[config.mk]
export PLATFORM = ihp-sg13g2
export DESIGN_NAME = seg_scan_master
export DESIGN_NICKNAME = d
export VERILOG_FILES = /design/src/rtl/seg_scan_master.sv
export SDC_FILE = /design/constraint.sdc
export NUM_CORES = 1
export LEC_CHECK = 0
export BUFFER_PORTS_ARGS = -buffer_cell sg13g2_buf_2
export CAP_MARGIN = 20
export CORE_MARGIN = 24
export CORE_UTILIZATION = 50
export DETAILED_ROUTE_END_ITERATION = 12
export PLACE_DENSITY = 0.71
export SETUP_SLACK_MARGIN = 0.05
export SYNTH_ARGS = -nofsm -noshare
export SYNTH_HDL_FRONTEND = slang
export SYNTH_SLANG_ARGS = --single-unit
[constraint.sdc]
create_clock -name clk -period 1.65 [get_ports clk]
set_input_delay 0.33 -clock clk [delete_from_list [all_inputs] [get_ports clk]]
set_output_delay 0.33 -clock clk [all_outputs]
set_load 0.01 [all_outputs]
[src/rtl/seg_scan_master.sv]
// seg_scan_master
// Scan controller for the 7-segment/keypad decoder. Each frame shifts
// {column select, screen select, digit} out over SCK/MOSI/EN, waits for
// the decoder to latch it, then samples the key column on MISO. Four
// frames make a scan, and a complete scan updates the key vector.
//
// Build option: define SEG_SCAN_DEBOUNCE_EN to make key_state follow raw
// scans only after DEBOUNCE identical scans in a row. Without it, every
// completed scan is copied to key_state directly.
//
// Handshake note: this block has no valid/ready interface. The decoder
// shifts on SCK rising edges while EN is high and latches on EN falling.
// The host writes digits with a single-cycle digit_we strobe that is
// always accepted.

module seg_scan_master #(
    parameter int CLK_DIV  = 4,
    parameter int DEBOUNCE = 3
) (
    input  logic       clk,
    input  logic       rst,
    input  logic       scan_en,
    input  logic       digit_we,
    input  logic [1:0] digit_addr,
    input  logic [3:0] digit_data,
    input  logic       miso,
    output logic       sck,
    output logic       mosi,
    output logic       en,
    output logic [3:0] key_state,
    output logic       key_chg,
    output logic       busy,
    output logic [2:0] dbg_state
);

    // Phase counter covers the longest timed state (GAP, 2*CLK_DIV-1 cycles).
    localparam int DIVW = $clog2(2 * CLK_DIV) + 1;
    localparam logic [DIVW-1:0] SH_LAST  = DIVW'(CLK_DIV - 1);
    localparam logic [DIVW-1:0] GAP_LAST = DIVW'(2 * CLK_DIV - 2);

    typedef enum logic [2:0] {
        ST_IDLE     = 3'd0,
        ST_LOAD     = 3'd1,
        ST_SHIFT_LO = 3'd2,
        ST_SHIFT_HI = 3'd3,
        ST_GAP      = 3'd4,
        ST_SAMPLE   = 3'd5
    } state_t;

    // Empty marker block that only elaborates for an out-of-range
    // parameter set (both parameters must be at least 1).
    if (CLK_DIV < 1 || DEBOUNCE < 1) begin : g_param_out_of_range
    end

    state_t          r_state;
    state_t          w_next;
    logic [DIVW-1:0] r_div;
    logic [2:0]      r_bit;
    logic [7:0]      r_shift;
    logic [1:0]      r_frame;
    logic [3:0]      r_digit [4];
    logic [3:0]      r_raw;
    logic [3:0]      r_key_state;
    logic            r_key_chg;

    logic            w_div_sh_last;
    logic            w_div_gap_last;
    logic            w_enter_load;
    logic            w_bit_adv;
    logic [1:0]      w_load_frame;
    logic [7:0]      w_load_word;
    logic [3:0]      w_raw_new;
    logic            w_scan_done;
    logic            w_key_update;

    assign w_div_sh_last  = (r_div == SH_LAST);
    assign w_div_gap_last = (r_div == GAP_LAST);

    // State register.
    always_ff @(posedge clk or posedge rst) begin
        if (rst) begin
            r_state <= ST_IDLE;
        end else begin
            r_state <= w_next;
        end
    end

    // Next-state logic: LOAD, 8 x (SHIFT_LO, SHIFT_HI), GAP, SAMPLE.
    always_comb begin
        w_next = r_state;
        case (r_state)
            ST_IDLE:     if (scan_en) w_next = ST_LOAD;
            ST_LOAD:     w_next = ST_SHIFT_LO;
            ST_SHIFT_LO: if (w_div_sh_last) w_next = ST_SHIFT_HI;
            ST_SHIFT_HI: begin
                if (w_div_sh_last) begin
                    w_next = (r_bit == 3'd7) ? ST_GAP : ST_SHIFT_LO;
                end
            end
            ST_GAP:      if (w_div_gap_last) w_next = ST_SAMPLE;
            ST_SAMPLE:   w_next = scan_en ? ST_LOAD : ST_IDLE;
            default:     w_next = ST_IDLE;
        endcase
    end

    // Output decode: serial lines follow the state directly, so a reset
    // drops them as soon as the state register clears.
    always_comb begin
        sck  = (r_state == ST_SHIFT_HI);
        en   = (r_state == ST_LOAD) || (r_state == ST_SHIFT_LO) ||
               (r_state == ST_SHIFT_HI);
        mosi = en & r_shift[7];
        busy = (r_state != ST_IDLE);
    end

    assign dbg_state = r_state;
    assign key_state = r_key_state;
    assign key_chg   = r_key_chg;

    // Phase counter restarts on every state change and rests at 0 in IDLE.
    always_ff @(posedge clk or posedge rst) begin
        if (rst) begin
            r_div <= '0;
        end else if (r_state != w_next || r_state == ST_IDLE) begin
            r_div <= '0;
        end else begin
            r_div <= r_div + 1'b1;
        end
    end

    // The word is captured on the edge that enters LOAD, so its MSB is
    // already on mosi during the LOAD cycle. Coming from SAMPLE the frame
    // index advances on that same edge, hence the look-ahead index.
    assign w_enter_load = (w_next == ST_LOAD) && (r_state != ST_LOAD);
    assign w_bit_adv    = (r_state == ST_SHIFT_HI) && (w_next == ST_SHIFT_LO);
    assign w_load_frame = (r_state == ST_SAMPLE) ? (r_frame + 2'd1) : r_frame;
    assign w_load_word  = {w_load_frame, w_load_frame, r_digit[w_load_frame]};

    // Shift register and bit counter: new bit goes out as sck falls.
    always_ff @(posedge clk or posedge rst) begin
        if (rst) begin
            r_shift <= '0;
            r_bit   <= '0;
        end else if (w_enter_load) begin
            r_shift <= w_load_word;
            r_bit   <= '0;
        end else if (w_bit_adv) begin
            r_shift <= {r_shift[6:0], 1'b0};
            r_bit   <= r_bit + 3'd1;
        end
    end

    // Frame index advances after each SAMPLE and wraps 3 -> 0.
    always_ff @(posedge clk or posedge rst) begin
        if (rst) begin
            r_frame <= '0;
        end else if (r_state == ST_SAMPLE) begin
            r_frame <= r_frame + 2'd1;
        end
    end

    // Digit registers accept host writes at any time.
    always_ff @(posedge clk or posedge rst) begin
        if (rst) begin
            for (int i = 0; i < 4; i++) begin
                r_digit[i] <= '0;
            end
        end else if (digit_we) begin
            r_digit[digit_addr] <= digit_data;
        end
    end

    // Raw key vector with the column of the current frame replaced.
    always_comb begin
        w_raw_new          = r_raw;
        w_raw_new[r_frame] = ~miso;
    end

    assign w_scan_done = (r_state == ST_SAMPLE) && (r_frame == 2'd3);

    // Raw key capture: MISO is low when the selected column is pressed.
    always_ff @(posedge clk or posedge rst) begin
        if (rst) begin
            r_raw <= '0;
        end else if (r_state == ST_SAMPLE) begin
            r_raw <= w_raw_new;
        end
    end

`ifdef SEG_SCAN_DEBOUNCE_EN
    localparam int DBW = (DEBOUNCE < 1) ? 1 : $clog2(DEBOUNCE + 1);
    localparam logic [DBW-1:0] DB_MAX = DBW'(DEBOUNCE);

    logic [3:0]     r_prev_raw;
    logic [DBW-1:0] r_db_cnt;
    logic [DBW-1:0] w_db_cnt_nxt;

    // Run-length of identical scans, saturating at DEBOUNCE.
    always_comb begin
        w_db_cnt_nxt = DBW'(1);
        if (w_raw_new == r_prev_raw) begin
            w_db_cnt_nxt = (r_db_cnt == DB_MAX) ? r_db_cnt : (r_db_cnt + 1'b1);
        end
    end

    // Debounce history, updated once per complete scan.
    always_ff @(posedge clk or posedge rst) begin
        if (rst) begin
            r_prev_raw <= '0;
            r_db_cnt   <= '0;
        end else if (w_scan_done) begin
            r_prev_raw <= w_raw_new;
            r_db_cnt   <= w_db_cnt_nxt;
        end
    end

    assign w_key_update = w_scan_done && (w_db_cnt_nxt == DB_MAX) &&
                          (w_raw_new != r_key_state);
`else
    assign w_key_update = w_scan_done && (w_raw_new != r_key_state);
`endif

    // Key vector and its one-cycle change pulse.
    always_ff @(posedge clk or posedge rst) begin
        if (rst) begin
            r_key_state <= '0;
            r_key_chg   <= 1'b0;
        end else begin
            r_key_chg <= 1'b0;
            if (w_key_update) begin
                r_key_state <= w_raw_new;
                r_key_chg   <= 1'b1;
            end
        end
    end

endmodule

After elaboration in Yosys (flattened, before gate mapping). Index checks and enable logic that the tools add are counted.

Register bits: 45. Input port bits: 11. Output and inout bits: 12. Word-level logic and storage cells: 73.

$add $sub $neg: 3. Order comparisons: 5. Equal/unequal tests: 14. Multiplexer cells: 23. Bitwise logic cells: 4. Reductions and logical operators: 12.

Operators with widths (count): 3-bit two-way mux (7); 3-bit case mux with 6 select lines (1); 16-bit bitwise mux (1); 4-bit two-way mux (4); 8-bit two-way mux (2); 3-bit by 2-bit equality test with 1-bit output (second input constant) (3); 3-bit equality test (second input constant) (3); 4-bit binary-select mux with 2-bit select (1); 4-bit demux with 2-bit select (1); 3-bit by 1-bit equality test with 1-bit output (second input constant) (2); 3-bit greater-or-equal comparator (second input constant) (2); 1-bit logical AND (6); 2-bit inverter with 3-bit output (2); 4-bit by 1-bit adder with 4-bit output (second input constant) (1); 4-bit bitwise mux (1); 4-bit by 2-bit equality test with 1-bit output (second input constant) (1); 4-bit by 3-bit equality test with 1-bit output (second input constant) (1); 4-bit != test (1); 3-bit by 1-bit adder with 3-bit output (second input constant) (1); 3-bit logical NOT (1); 1-bit logical OR (3); 2-bit by 3-bit less-than comparator with 1-bit output (second input constant) (1); 3-bit by 1-bit less-than comparator with 1-bit output (second input constant) (1); 1-bit two-way mux (3); other kinds (11) (11).

Longest topological paths before layout. Gate-level depths: netlist (run 1).

Depth in word-level cells: 8. Mapped depth: 8. Mapped depth without buffers: 5.

Least setup slack after synthesis (run 1). Ideal clock, no wire load.

Kind: input-to-reg. From: in miso. To: reg r_key_state[1], in the netlist key_state[1]. Setup time: 0.122 ns. Arrival: 0.991 ns. Data required time: 1.528 ns. Path slack: 0.537 ns. Stages: 5. Buffers on the path: 0. Path through: and2_1 -> a221oi_1 -> o21ai_1 -> o21ai_1 -> mux2_1.

Cells in the longest elaborated chain, start to end: 4.

Ends and longest elaborated chain: start: declaration (line 26) `input logic miso,`; 1-bit inverter (*) (line 176) `w_raw_new[r_frame] = ~miso;`; 4-bit bitwise mux (*) (line 176); 4-bit != test (line 220) `assign w_key_update = w_scan_done && (w_raw_new != r_key_state);`; 1-bit logical AND (line 220); end signal: assignment (line 231) `r_key_state <= w_raw_new;`; end: declaration (line 63) `logic [3:0] r_key_state;`.

Every way passes the cells marked *; elsewhere a longest branch is shown, timed or not. A chain may end at the register's enable or synchronous reset.

Worst setup path in the final report (run 1).
From: reg r_state[1], in the netlist dbg_state[1]. To: reg r_shift[1].

Cells in the longest elaborated chain, start to end: 7. Elaborated cells between the ends (all ways): 23. Those cells by class: eq/ne: 8; mux: 10; bitwise: 1; reduce/logical: 4.

Ends and longest elaborated chain: start: declaration (line 55) `state_t r_state;`; start signal: assignment (line 84) `r_state <= w_next;`; 3-bit equality test (line 91, 136); 2-bit two-way mux; 2-bit inverter with 3-bit output (not written as such) (line 137) `assign w_load_word = {w_load_frame, w_load_frame, r_digit[w_load_frame]};`; 4-bit binary-select mux with 2-bit select (line 137); 4-bit two-way mux (not written as such) (2 in a row) (line 137); 8-bit two-way mux (line 144) `end else if (w_enter_load) begin`; end signal: assignment (line 145) `r_shift <= w_load_word;`; end signal: assignment (line 148) `r_shift <= {r_shift[6:0], 1'b0};`; end: declaration (line 59) `logic [7:0] r_shift;`.

Parallel ways exist; a longest one is shown, timed or not. The select of a mux whose other input is x is not followed.

==> results of run 1 <==
critical path, cell delays in order (launching register included):
cell and delay, ns:
sg13g2_dfrbpq_1 0.24, sg13g2_nor2b_2 0.18, sg13g2_and2_1 0.13, sg13g2_and3_1 0.21, sg13g2_buf_1 0.18, sg13g2_mux2_1 0.19
sg13g2_a21o_1 0.10
final cells by class:
class                      count  area share, %
clock buffer                   9           2.87
clock inverter                 3          0.359
inverter                      16           1.91
multi-input combinational    152           39.2
sequential                    45           48.4
timing repair buffer          39           7.18
per-layer routing:
metal	global-route usage (%)	wire (um)	share of wire, %
Metal2	11.4	3330	54
Metal3	7.55	2830	46
Metal4	0	6	0.097
Metal5	0	0	0
per-stage QoR:
stage          area, um^2  hold WS (ns)  power, W  utilization (%)
6_report             4550         0.281   0.00284             57.1
5_1_grt              4550         0.279   0.00298             57.1
4_1_cts              4550         0.272   0.00286             57.1
3_5_place_dp         4400         0.284   0.00243             55.2
3_3_place_gp         4400         0.283   0.00241             55.2
2_1_floorplan        4250         0.270   0.00232                -
cells in the final DEF (no fill, tap or decap), types with 2 or more instances in the layout:
cell,Yosys,final
sg13g2_dfrbpq_1,45,45
sg13g2_mux2_1,30,30
sg13g2_buf_2,1,24
sg13g2_nor2_1,21,21
sg13g2_inv_1,16,19
sg13g2_buf_1,2,15
sg13g2_o21ai_1,12,12
sg13g2_nand2_1,9,9
sg13g2_nand3_1,9,9
sg13g2_buf_4,2,9
sg13g2_nor2b_1,8,8
sg13g2_xnor2_1,8,8
sg13g2_and2_1,7,7
sg13g2_a21oi_1,7,7
sg13g2_nand3b_1,6,6
sg13g2_xor2_1,5,5
sg13g2_nor3_1,5,5
sg13g2_a22oi_1,5,5
sg13g2_a21o_1,3,3
sg13g2_nand2b_1,3,3
sg13g2_a221oi_1,2,2
sg13g2_or2_1,2,2
flip-flops by register name (all words and copies together), names as in the netlist:
signal and count:
r_digit 16, r_shift 8, key_state 4, r_div 4
r_raw 4, dbg_state 3, r_bit 3, r_frame 2
key_chg 1
power breakdown:
part | total (W) | switching (W) | internal [W]
registers | 0.00193 | 0.000118 | 0.00181
clock network | 0.000441 | 0.000235 | 0.000206
logic | 0.000474 | 0.000211 | 0.000263
kinds of logic (layout without fill, tap and decap cells):
group,count (synthesis),in the layout,synth area share (%)
AOI/OAI and AO/OA,30,30,7.26
xor gates and xnor gates,13,13,4.44
buffers and inverters,25,67,6.03
DFF,45,45,51.9
muxes,31,31,13.7
and+or+nand+nor,78,78,16.6
worst max path at each step:
stage / endpoint
3_3_place_gp: r_shift[1]
2_1_floorplan: dbg_state[0]
6_report: r_shift[1]
4_1_cts: r_shift[1]
5_1_grt: r_shift[1]
3_5_place_dp: r_shift[1]
==> metrics.sh, run 1 <==
INSTANCES_NO_FILL=264
SYNTH_TOP_FLOP_CELL='sg13g2_dfrbpq_1'
SYNTH_TOP_AREA_CELL='sg13g2_dfrbpq_1'
CTS.ROOT.BUFFER_CELL='sg13g2_buf_4'
SYN2LAYOUT_AREA_GROWTH_PCT=7.18
FINAL_PERIOD_MINUS_WORST_SETUP_SLACK_NS=1.35
HOLDPATHEND='r_raw[1]'
RUN_STATUS='completed'
IOS=23
MAX-VDD-IR-DROP_mV=5.64
SYNTHTOPCELLSBYAREA='sg13g2_dfrbpq_1 52%, sg13g2_mux2_1 13%, sg13g2_nor2_1 3.6%, sg13g2_xnor2_1 2.7%, sg13g2_o21ai_1 2.6%'
CRIT-REG2REG-CAPTURE='r_shift[1]'
SYNTHMOSTINSTANTIATEDCELL='sg13g2_dfrbpq_1'
GP_CONGESTION=0.477
SYNTHESIS.AREA_PER_INSTANCE_UM2=19.1
WORST_SLACK_NS=0.302
HOLDBUFCOUNTCTS=0
CRITICAL_PATH.STARTPOINT_TYPE='flop'
SHARE_OF_POST_ROUTE_CELLS_WITH_DRIVE_STRENGTH_ABOVE_1_PCT=15.2
PLACED_CELLS=252
SETUP.WORST_PATH.END_CLASS='flop'
POST_CTS_RESIZE_COUNT=0
YS_FF_LATCH=45
PLACE_HPWL_MM=4.78
WORST_HOLD_PATH.NUM_CELLS=2
DESIGN.DIE.AREA_UM2=19600
POST_SYNTH_NUM_CELL_TYPES=34
POWER_LEAKAGE_nW=234
HOLD_PATH.CLASS='input pin to flop'
TAP-CELL-COUNT=0
DRT_ITER0_DRC=73
FILLCELLCOUNT=441
TRITONCTS.NUM_BUFFERS=9
FANOUT_VIOLATIONS=0
TIMING_MAX_TRANSITION_VIOLATIONS_FINAL=0
HIGHEST_FANOUT_SEEN_ON_THE_CRITICAL_PATH=8
ROUTEDWLPERCELL_UM=23.4
FINAL.SETUP_SKEW_NS=0.00545
MULTI_INPUT_COMB_AREA_UM2=1790
FINALSETUPVIOLATIONS=0
SYNTH_TOP_AREA_SHARE_PCT=51.9
NETLIST_INSTANCES=222
FINAL_CLOCK_PERIOD_UTILIZATION_BY_THE_WORST_PATH_PCT=81.7
SYNTH_COMMON_CELLS='45 x sg13g2_dfrbpq_1, 30 x sg13g2_mux2_1, 21 x sg13g2_nor2_1, 16 x sg13g2_inv_1, 12 x sg13g2_o21ai_1'
SEQUENTIAL_CELL_AREA_UM2=2200
CRITICAL_PATH_CLASS='flop to flop'
CLK_PIN_SLEW_NS=0.05
FF2FF_PATH_DEPTH=6
FINAL_NET_COUNT=274
WORSTREG2REGSTART='dbg_state[1]'
PLACEMENT_ROWS=23
RSZ_0062_RAISED_AFTER_GLOBAL_ROUTING='no'
DIE_H_UM=140
WORSTPATHREQUIRED_NS=1.77
SETUP.WORST_PATH.START='dbg_state[1]'
GR-TOTAL-OVERFLOW=0
CTS_POST_SETUP_BUFFERS_INSERTED=0
CLKLATENCYLATEPIN_NS=0.23
INITIAL_CORE_UTIL_PCT=53.3
HTREEDEPTH=3
GRT_MAX_DEGREE=9
SETUP-TNS-FINAL_NS=0
DRT_PASS1_ITERATIONS=4
GR-USAGE-ALL-LAYERS_PCT=4.63
DRT.ANTENNA.VIOLATING_NETS=0
DIE_X_EXTENT_UM=140
SEQ_AREA_FRAC_SYNTH_PCT=51.9
ACHIEVABLE-FREQUENCY_MHz=742
ANTENNA_CELLS=0
POWER.DENSITY_nW_PER_UM2=625
ROUTE.FINAL.WIRE_LENGTH_MM=6.17
TRITONCTS='built'
CLOCK_SINK_COUNT=45
NUM_VIAS=1572
VIAS_PER_CELL=5.95
WORSTHOLDSTART='miso'
SYNTH-WARNING-COUNT=1
WORST-SLEW-PIN-TRANSITION_NS=0.415
POST_SYNTH_INSTANCE_AREA_UM2=4250
CRITPATHARRIVALTIME_NS=1.47
GRT_PASS1_VIAS=1713
SYN-NUM-NETS=233
MAX-CAP-VIOLATIONS=0
FINALHOLDVIOLCOUNT=0
NUMBER_OF_ANTENNA_VIOLATIONS_AT_THE_FIRST_CHECK_IN_GLOBAL_ROUTING=0
PRE_CTS_WS_NS=0.322
CORE_AREA_UM2=7970
CTSLONGESTPATHBUFFERS=2
DRCVIOLATIONCOUNT=0
REG2REG_SLACK_NS=0.30
WIRE_LENGTH_OF_THE_FIRST_GLOBAL_ROUTING_PASS_MM=10.2
PORT_BUFFERS=22
TIMING.MAX_SLEW.REL_SLACK_PCT=83.5
No activity file was read; power rests on OpenSTA's default activity.
==> inputs of run 2 (changes only) <==
==> constraint.sdc (replaced) <==
create_clock -name clk -period 1.4 [get_ports clk]
set_input_delay 0.28 -clock clk [delete_from_list [all_inputs] [get_ports clk]]
set_output_delay 0.28 -clock clk [all_outputs]
set_load 0.01 [all_outputs]
==> run 2 against run 1 <==
  * Cell area up 0.76%
  * Non-clock buffer count up 4
  * Largest cell class unchanged
  * Clock skew up 0.0022 ns
  * Wire length down 1.3%
  * First-iteration DRC count down 15%
  * Combinational power up 18%
==> metrics.sh, run 2 (same netlist as run 1, synthesis figures left out) <==
RUN_STATUS='completed'
FANOUT_VIOLATIONS=0  # unchanged
WIRE_LENGTH_OF_THE_FIRST_GLOBAL_ROUTING_PASS_MM=9.81  # -3.7%
MULTI_INPUT_COMB_AREA_UM2=1790  # unchanged
POWER_FRAC_CLOCK_PCT=15.4  # about the same
POWER_LEAKAGE_nW=232  # -0.56%
FINALSETUPVIOLATIONS=0  # unchanged
SEQUENTIAL_CELL_AREA_UM2=2200  # unchanged
PLACED_CELLS=256  # +1.6%
DIE_X_EXTENT_UM=140  # unchanged
ROUTED-WL-METAL4_UM=23  # +280%
TAP-CELL-COUNT=0  # unchanged
FINAL.SETUP_SKEW_NS=0.00769  # +0.00224 ns
GRT_MAX_DEGREE=9  # unchanged
MAX-VDD-IR-DROP_mV=3.50  # -38%
TRITONCTS.NUM_BUFFERS=9  # unchanged
SETUP-TNS-FINAL_NS=0  # unchanged
RSZ_0062_RAISED_AFTER_GLOBAL_ROUTING='no'
SYN2LAYOUT_AREA_GROWTH_PCT=7.99
INSTANCES_NO_FILL=268  # +1.5%
WORSTPATHREQUIRED_NS=1.52  # -0.25 ns
CTSLONGESTPATHBUFFERS=2  # unchanged
TIMING.CRITICAL_PATH.SLOWEST_STAGE_CELL='sg13g2_dfrbpq_1'
MOST_USED_CELLS_IN_THE_LAYOUT_EXCLUDING_FILL_AND_TAP_CELLS='45 x sg13g2_dfrbpq_1, 30 x sg13g2_mux2_1, 27 x sg13g2_buf_2, 21 x sg13g2_nor2_1, 19 x sg13g2_inv_1'
TIMING_MAX_TRANSITION_VIOLATIONS_FINAL=0  # unchanged
CRITICAL_PATH_CLASS='flop to flop'
FINAL_CLOCK_PERIOD_UTILIZATION_BY_THE_WORST_PATH_PCT=89.1  # +7.4 points
DIE_H_UM=140  # unchanged
COMBINATIONALPOWERSHARE_PCT=16.6  # about the same
PORT_BUFFERS=22  # unchanged
CRITPATHARRIVALTIME_NS=1.36  # -0.11 ns
FILLCELLCOUNT=439  # -0.45%
GRT_PASS1_VIAS=1648  # -3.8%
NETSWITCHINGPOWER_W=0.000663  # +18%
NUMBER_OF_ANTENNA_VIOLATIONS_AT_THE_FIRST_CHECK_IN_GLOBAL_ROUTING=0  # unchanged
DRT_PASS1_ITERATIONS=4  # unchanged
METAL2_LENGTH_MM=3.19  # -4.2%
FINAL_CELL_AREA_UM2=4580  # +0.76%
ROUTEDWLPERCELL_UM=22.7  # -2.8%
PRE_CTS_WS_NS=0.121  # -0.201 ns
ACHIEVABLE-FREQUENCY_MHz=802  # +8.1%
ROUTE.FINAL.WIRE_LENGTH_MM=6.09  # -1.3%
CTS.ROOT.BUFFER_CELL='sg13g2_buf_4'
HOLDBUFCOUNTCTS=0  # unchanged
MAX-CAP-VIOLATIONS=0  # unchanged
PLACE_HPWL_MM=4.73  # -1.2%
NUM_VIAS=1595  # +1.5%
GP_CONGESTION=0.484  # +1.4%
HIGHEST_FANOUT_SEEN_ON_THE_CRITICAL_PATH=8  # unchanged
IOS=23  # unchanged
WORST-SLEW-PIN-TRANSITION_NS=0.378  # -0.0368 ns
CP_NUM_BUF_INV=1  # unchanged
CP_CELL_SEQUENCE='nor2b_2 > and2_1 > and3_1 > buf_2 > mux2_1 > a21o_1'
FINALHOLDVIOLCOUNT=0  # unchanged
TOP_REGISTERS='r_digit (16), r_shift (8)'
WORST_SLACK_NS=0.153  # -0.149 ns
CLOCK_SINK_COUNT=45  # unchanged
ROUTE.METAL3.WL_MM=2.88  # +1.6%
SHARE_OF_POST_ROUTE_CELLS_WITH_DRIVE_STRENGTH_ABOVE_1_PCT=16.0  # +0.89 points
DRT_ITER0_DRC=62  # -15%
DESIGN.DIE.AREA_UM2=19600  # unchanged
HTREEDEPTH=3  # unchanged
FINAL_NET_COUNT=278  # +1.5%
ANTENNA_CELLS=0  # unchanged
LAYOUT_COMMONEST_CELL='sg13g2_dfrbpq_1'
CLKLATENCYLATEPIN_NS=0.23  # about the same
CRITICAL_PATH.STARTPOINT_TYPE='flop'
FINAL_PERIOD_MINUS_WORST_SETUP_SLACK_NS=1.25  # -0.101 ns
INTPOWER_W=0.00269  # +18%
VIAS_PER_CELL=5.95  # about the same
TOP_REGISTER='r_digit'
INITIAL_CORE_UTIL_PCT=53.3  # unchanged
CLK_PIN_SLEW_NS=0.05  # about the same
PATH_DELAY_FAMILY='simple AND/OR/NAND/NOR gates'
CRIT_PATH_MAX_CELL_DELAY_NS=0.25  # about the same
LARGEST_REGISTER_FF_COUNT=16  # unchanged
CELL_AREA_PLACED_UM2=4440  # +0.74%
SETUP.WORST_PATH.END_CLASS='flop'
DRT.ANTENNA.VIOLATING_NETS=0  # unchanged
POWER.DENSITY_nW_PER_UM2=731  # +17%
FIN_UTIL_PCT=57.5  # +0.43 points
HOLD_PATH.CLASS='input pin to flop'
GR-USAGE-ALL-LAYERS_PCT=4.50  # -0.13 points
PLACEMENT_ROWS=23  # unchanged
TIMING.MAX_SLEW.REL_SLACK_PCT=84.9  # +1.5 points
DRCVIOLATIONCOUNT=0  # unchanged
NETSWITCHINGFRACTION_PCT=19.8  # -0.051 points
CORE_AREA_UM2=7970  # unchanged
GR-TOTAL-OVERFLOW=0  # unchanged
TRITONCTS='built'
DR.MAX_LAYER_USED='Metal4'
SEQPWRFRAC_PCT=67.9  # about the same
[run 2: cell count changes in the layout (fill, tap and decap cells not counted)]
cell / change
sg13g2_buf_2: +3
sg13g2_buf_1: +1
[run 2: final timing paths]
kind | depth (start not counted) | end | slack (ns) | from
hold reg to reg | 2 | r_shift[4] | 0.30 | r_shift[4]
hold / removal | 2 | key_state[3] | 0.23 | miso
setup / recovery | 6 | r_shift[1] | 0.15 | dbg_state[1]
min in group asynchronous | 2 | r_div[3] | 0.38 | rst
setup reg to reg | 6 | r_shift[1] | 0.15 | dbg_state[1]
max in group asynchronous | 4 | r_digit[15] | 0.64 | rst
[run 2: power by group through the flow]
stage / Clock [W] / Sequential, W / Combinational, W
final: 0.000518 / 0.00228 / 0.000558
after global routing: 0.000583 / 0.00231 / 0.000632
after CTS: 0.000530 / 0.00228 / 0.000561
after detailed placement: 0 / 0.00230 / 0.000556
after global placement: 0 / 0.00230 / 0.000547
after floorplan: 0 / 0.00226 / 0.000477
[run 2: metal layers]
| metal | GRT usage [%] | vias to the layer above |
|---|---|---|
| Metal3 | 7.51 | 9 |
| Metal4 | 0 | 0 |
| Metal2 | 10.8 | 699 |
| Metal1 | - | 887 |
| Metal5 | 0 | - |
[run 2: stage by stage]
stage | hold WS [ns] | power, W
2_1_floorplan | 0.270 | 0.00273
3_3_place_gp | 0.287 | 0.00284
3_5_place_dp | 0.289 | 0.00286
4_1_cts | 0.225 | 0.00337
5_1_grt | 0.217 | 0.00352
6_report | 0.231 | 0.00335
[run 2: layout make-up]
| cell class | instances | share of cell area [%] |
|---|---|---|
| flip-flops and latches | 45 | 48.1 |
| repair buffers | 43 | 7.87 |
| multi-input cells | 152 | 38.9 |
| clock inverters | 3 | 0.356 |
| inverters | 16 | 1.90 |
| clock buffers | 9 | 2.85 |
[run 2: timing repair]
action | in CTS | in global routing
setup buffers | 0 | 0
endpoints found under the setup margin | 0 | 6
resized for setup | 0 | 1
